<file path="src/rtl/silife_matrix.sv">
// 8x8 Conway Game-of-Life matrix with row write (OR-set) and row readback.
// Define SILIFE_WRAP_EN for toroidal neighbour lookup; default is a bounded plane.
module silife_matrix (
  input  logic       clk,
  input  logic       reset,
  input  logic       enable,
  input  logic [2:0] row_select,
  input  logic [7:0] set_cells,
  output logic [7:0] cells
);

  logic [7:0][7:0] cell_q;
  logic [7:0][7:0] cell_d;
  logic [3:0]      cnt;

  // Returns the state of the cell at (r, c), where r and c may be -1 or 8.
  function automatic logic cell_at(input logic [7:0][7:0] m, input int r, input int c);
    logic [2:0] rr;
    logic [2:0] cc;
    rr = 3'(r);
    cc = 3'(c);
`ifdef SILIFE_WRAP_EN
    // Truncating to 3 bits maps -1 to 7 and 8 to 0, which is exactly the torus.
    return m[rr][cc];
`else
    if (r < 0 || r > 7 || c < 0 || c > 7) return 1'b0;
    return m[rr][cc];
`endif
  endfunction

  always_comb begin
    cell_d = cell_q;
    cnt    = '0;
    if (set_cells != 8'h00) begin
      // A write wins over a generation step on the same edge.
      cell_d[row_select] = cell_q[row_select] | set_cells;
    end else if (enable) begin
      for (int r = 0; r < 8; r++) begin
        for (int c = 0; c < 8; c++) begin
          cnt = '0;
          for (int dr = -1; dr <= 1; dr++) begin
            for (int dc = -1; dc <= 1; dc++) begin
              if (dr != 0 || dc != 0)
                cnt = cnt + {3'b000, cell_at(cell_q, r + dr, c + dc)};
            end
          end
          if (cell_q[r][c])
            cell_d[r][c] = (cnt == 4'd2) || (cnt == 4'd3);
          else
            cell_d[r][c] = (cnt == 4'd3);
        end
      end
    end
  end

  always_ff @(posedge clk or posedge reset) begin
    if (reset) cell_q <= '0;
    else       cell_q <= cell_d;
  end

  assign cells = cell_q[row_select];

endmodule

</file>
<file path="config.mk">
export PLATFORM = ihp-sg13g2
export DESIGN_NAME = silife_matrix
export DESIGN_NICKNAME = d
export VERILOG_FILES = /design/src/rtl/silife_matrix.sv
export SDC_FILE = /design/constraint.sdc
export NUM_CORES = 1
export LEC_CHECK = 0
export BUFFER_PORTS_ARGS = -buffer_cell sg13g2_buf_2
export CAP_MARGIN = 20
export CORE_MARGIN = 20
export CORE_UTILIZATION = 35
export DETAILED_ROUTE_END_ITERATION = 10
export HOLD_SLACK_MARGIN = 0.08
export PLACE_DENSITY_LB_ADDON = 0.15
export SLEW_MARGIN = 20
export SYNTH_ARGS = -nofsm -noshare
export SYNTH_HDL_FRONTEND = slang
export SYNTH_SLANG_ARGS = --single-unit
</file>
<file path="constraint.sdc">
create_clock -name clk -period 5.35 [get_ports clk]
set_input_delay 1.605 -clock clk [delete_from_list [all_inputs] [get_ports clk]]
set_output_delay 1.605 -clock clk [all_outputs]
set_load 0.01 [all_outputs]
</file>
# [Word-level counts from Yosys, hierarchy flattened]
# Cells that the tools add are included.
[word_totals] wordCells=626 regBits=64
[op_classes] n_lt_le_gt_ge=2 addsub=349 n_reduce_logical=67 n_bitwise=1 mux=71 n_eq_ne=128
[op_table] cell="adder 4 x 1 -> 4 bit" count=181
[op_table] cell="equality test 4 x 2 -> 1 bit (second input constant)" count=122
[op_table] cell="adder 3 x 1 -> 4 bit" count=54
[op_table] cell="adder 2 x 1 -> 3 bit" count=57
[op_table] cell="2-to-1 mux 64 bit" count=2
[op_table] cell="adder 1 x 1 -> 2 bit" count=57
[op_table] cell="bitwise mux 64 bit" count=1
[op_table] cell="logical OR 1 bit" count=64
[op_table] cell="2-to-1 mux 1 bit" count=64
[op_table] cell="binary-select mux 8 bit (select 3 bit)" count=1
[op_table] cell="demux 8 bit (select 3 bit)" count=1
[op_table] cell="equality test 3 x 2 -> 1 bit (second input constant)" count=6
[op_table] cell="2-to-1 mux 8 bit" count=2
[op_table] cell="OR 8 bit" count=1
[op_table] cell="nonzero test 8 bit" count=1
[op_table] cell="< comparator 3 x 4 -> 1 bit (second input constant)" count=1
[op_table] cell="greater-or-equal comparator 3 x 1 -> 1 bit (second input constant)" count=1
[op_table] cell="nonzero test 2 bit" count=1
[op_table] cell="logical AND 1 bit" count=1

# [Longest topological paths before layout]
[logic_depth] depth_word=12 depth_mapped=12 mapped_depth_nobuf=8

# [Least setup slack after synthesis]
# No wires, ideal clock.
[synth_timing] path_type="in2out" from="input row_select[1]" to="output cells[6]" path_buffers=2 arrival_time_ps=2245 slack_ps=1500 stages=6 path_cell_list="buf_2 -> inv_1 -> buf_4 -> nor2_1 -> a221oi_1 -> o21ai_1"
[synth_between] elab_chain_len=2
[synth_rtl] element="start: declaration" line="7" rtl="input logic [2:0] row_select,"
[synth_rtl] element="binary-select mux 8 bit (select 3 bit)" line="61" rtl="assign cells = cell_q[row_select];"
[synth_rtl] element="2-to-1 mux 8 bit (not written as such)" line="61"
[synth_rtl] element="end: declaration" line="9" rtl="output logic [7:0] cells"
# Every way passes these cells. The select of a mux whose other input is x is not followed.

# [Final worst setup path]
[layout_timing] from="input row_select[0]" to="output cells[1]"
# Same word-level chain as after synthesis.

==> impl_results.rst <==
.. list-table::
   :header-rows: 1

   * - Metric
     - Value
   * - Result of the run
     - finished with violations
   * - Failing checks
     - max-fanout violations
   * - Slew at the pin closest to its max-slew limit
     - 0.8665 ns
   * - Pins Over Slew Limit
     - 0
   * - Highest Clock Rate
     - 227.5 MHz
   * - Area growth from synthesis to layout
     - 1.044%
   * - Logic gate share of total power
     - 0.663
   * - Switching power share of the total
     - 0.4723
   * - Area fraction in compound gates after synthesis
     - 0.2915
   * - Total power density per cell area
     - 180.6 nW/µm²
   * - Per-cell routed wire length
     - 30.00 µm
   * - Critical path destination
     - cells[1]
   * - Max-fanout violation count
     - 1
   * - Length in cells of the worst reg-to-reg path
     - 10
   * - Flip-flop and latch count after synthesis
     - 64
   * - Number of search-and-repair iterations in the first detailed-routing pass
     - 5
   * - Post-synthesis net count
     - 2356
   * - Type of the worst setup path
     - input port to output port
   * - Count of maximum capacitance violations
     - 0
   * - GR Overflow Total
     - 0
   * - Setup repair after global routing missed its margin
     - false
   * - Antenna Violating Nets Remaining
     - 0
   * - Clock latency of the later-clocked register in the worst-skew pair
     - 0.31 ns
   * - Fraction of the mapped netlist area in simple logic gates
     - 0.3149
   * - Layout net count
     - 2354
   * - Count of inserted antenna diode cells
     - 0
   * - Final estimated routing congestion in global placement
     - 0.4854
   * - Effective utilization at floorplan
     - 0.3544
   * - Post-CTS resize count
     - 0
   * - Cell area after synthesis
     - 25030 µm²
   * - Switching power total
     - 2.157 mW
   * - Number of DRC markers in iteration 0
     - 1045
   * - Hold Fails Final Rpt
     - 0
   * - CTS Hold Buffers Added
     - 0
   * - Capturing element type of the critical path
     - output port
   * - GRT Resource Usage Total
     - 0.09599
   * - Most used flip-flop cell after synthesis
     - sg13g2_dfrbpq_1
   * - Placed wire-length estimate after detailed placement
     - 56350 µm
   * - Leakage power figure
     - 2884 nW
   * - Maximum number of pins on one net before global-route repair
     - 17
   * - Antenna violations before repair
     - 0
   * - Signal arrival time at the worst endpoint
     - 2.79 ns
   * - Setup TNS Final
     - 0 ns
   * - Mux share of post-synthesis cell area
     - 0.02407
   * - Layout Skew
     - 0.005732 ns
   * - Port bufs
     - 21
   * - Via density per instance
     - 6.948
   * - Number of buffers on the longest clock path
     - 2
   * - Worst supply voltage drop on vdd
     - 3.632 mV
   * - Routed vias
     - 16240
   * - End of the worst register-to-register path
     - cell_q[25]
   * - Critical Path Start
     - row_select[0]
   * - Synth Area per Inst
     - 10.69 µm²
   * - Global-route wire length before repair
     - 106700 µm
   * - Register bank with the most flops
     - cell_q
   * - Die W
     - 307.4 µm
   * - Setup violators final
     - 0
   * - Flip-flop count of the largest register, all copies and words added
     - 64
   * - Commonest cells after routing, fill and taps aside
     - sg13g2_o21ai_1, sg13g2_nor2_1, sg13g2_buf_1
   * - Clk root buf
     - sg13g2_buf_8
   * - Internal power
     - 2.407 mW
   * - Syn Inst Count
     - 2342
   * - Largest fanout of any net on the critical path
     - 8
   * - Reg-to-reg slack, setup
     - 3.26 ns
   * - Commonest non-fill, non-tap cell in the layout
     - sg13g2_o21ai_1
   * - Sequential power share
     - 0.191
   * - Required time at the worst-slack endpoint
     - 3.74 ns
   * - Share of the synthesized netlist area taken by xor and xnor gates
     - 0.1265
   * - Share of total power in the clock network
     - 0.146
   * - DRC errors left
     - 0
   * - Sort of element at the start of the critical path
     - input port
   * - # rows
     - 70
   * - Number of setup buffers added after CTS
     - 0
   * - Reg-to-Reg Start
     - cell_q[17]
   * - Warnings from Yosys
     - 1
   * - Worst Hold Class
     - flip-flop to flip-flop
   * - Core outline area
     - 70620 µm²
   * - Largest registers
     - cell_q x64
   * - Final standard cell count with taps included and fillers excluded
     - 2338
   * - Y dimension of the die
     - 307.4 µm
   * - Share of layout cells above drive strength 1
     - 0.01754
   * - TritonCTS clock tree
     - built
   * - Depth of the CTS H-tree
     - 4
   * - Area enclosed by the die boundary
     - 94500 µm²
   * - Dominant combinational cell family by area after synthesis
     - simple AND/OR/NAND/NOR gates
   * - CTS sink cnt
     - 64
   * - Number of buffers inserted during clock tree synthesis
     - 17
   * - Boundary Pins
     - 22
   * - Synth unique cells
     - 33
   * - Clock transition at path regs
     - 0.03 ns
   * - Cell count after placement
     - 2321
   * - Max transition margin
     - 0.6544
   * - Clock period minus final worst setup slack
     - 4.395 ns
   * - Via count of the first global-routing pass
     - 15360
   * - Seq/Total Area, Yosys
     - 0.1253
   * - Num tapcells
     - 0
   * - Post-detailed-routing wire length
     - 70140 µm
   * - Final Cycle Share
     - 0.8215
## cells by family after synthesis
| group | Yosys count |
|---|---|
| mux | 31 |
| buf+inv | 373 |
| compound gates | 728 |
| flops | 64 |
| xor+xnor | 218 |
| simple gates | 928 |
## per-layer routing
metal   track usage  wire length [µm]  vias up
Metal5            0                 6        -
Metal4     0.001405              3281        2
Metal3       0.1572             31900      530
Metal2       0.2329             34950     7639
Metal1            -                 -     8073
## how the worst min path moves through the flow
stage,start,end,slack (ns),cells past startpoint
CTS,cell_q[17],cell_q[17],0.40,2
finish,cell_q[7],cell_q[7],0.40,2
floorplan,cell_q[56],cell_q[56],0.41,3
global placement,cell_q[17],cell_q[17],0.39,2
global route,cell_q[7],cell_q[7],0.45,2
detailed placement,cell_q[17],cell_q[17],0.39,2
## cell type report
class	count	area, µm²
clock buffers	17	749.3
fillers	4928	45330
inverters	73	397.4
multi-input cells	1905	18940
flip-flops and latches	64	3135
repair buffers	279	2063
## Yosys cell counts, types with 18 or more instances
master	number	share of area
sg13g2_xnor2_1	183	0.11
sg13g2_dfrbpq_1	64	0.13
sg13g2_and3_1	18	0.0091
sg13g2_nor2_1	258	0.075
sg13g2_xor2_1	35	0.020
sg13g2_a22oi_1	98	0.042
sg13g2_nand2_1	190	0.055
sg13g2_nor2b_1	34	0.012
sg13g2_nand2b_1	70	0.025
sg13g2_buf_1	180	0.052
sg13g2_buf_2	102	0.037
sg13g2_o21ai_1	324	0.12
sg13g2_inv_1	73	0.016
sg13g2_a21o_1	61	0.031
sg13g2_and2_1	60	0.022
sg13g2_mux2_1	29	0.021
sg13g2_nor4_1	28	0.012
sg13g2_nand4_1	28	0.012
sg13g2_nand3_1	71	0.026
sg13g2_nor3_1	82	0.030
sg13g2_or2_1	61	0.022
sg13g2_a21oi_1	191	0.069
sg13g2_a221oi_1	54	0.031
## per-stage QoR
stage	worst slack (ns)	power, mW	utilization	instance area [µm²]	hold WS (ns)
finish	0.9548	4.567	0.3581	25290	0.4002
global route	0.8536	4.946	0.3581	25290	0.4495
floorplan	1.500	3.317	-	25030	0.4146
CTS	0.9495	4.545	0.3581	25290	0.4040
detailed placement	0.9520	3.860	0.3475	24540	0.3939
global placement	0.9643	3.815	0.3475	24540	0.3916
## worst max-delay path, stage by stage
cell	delay, ns
sg13g2_buf_2	0.11
sg13g2_buf_1	0.18
sg13g2_buf_1	0.21
sg13g2_nor2b_1	0.21
sg13g2_a221oi_1	0.11
sg13g2_o21ai_1	0.08
sg13g2_or2_1	0.17
sg13g2_buf_2	0.12
## power by group through the flow
stage | clock, mW | combinational [mW] | sequential (mW)
after floorplan | 0 | 2.54 | 0.774
after global placement | 0 | 2.93 | 0.881
after detailed placement | 0 | 2.98 | 0.878
after CTS | 0.674 | 3.00 | 0.874
after global routing | 0.696 | 3.36 | 0.886
final | 0.666 | 3.03 | 0.872
(Power assumes the default switching activity.)
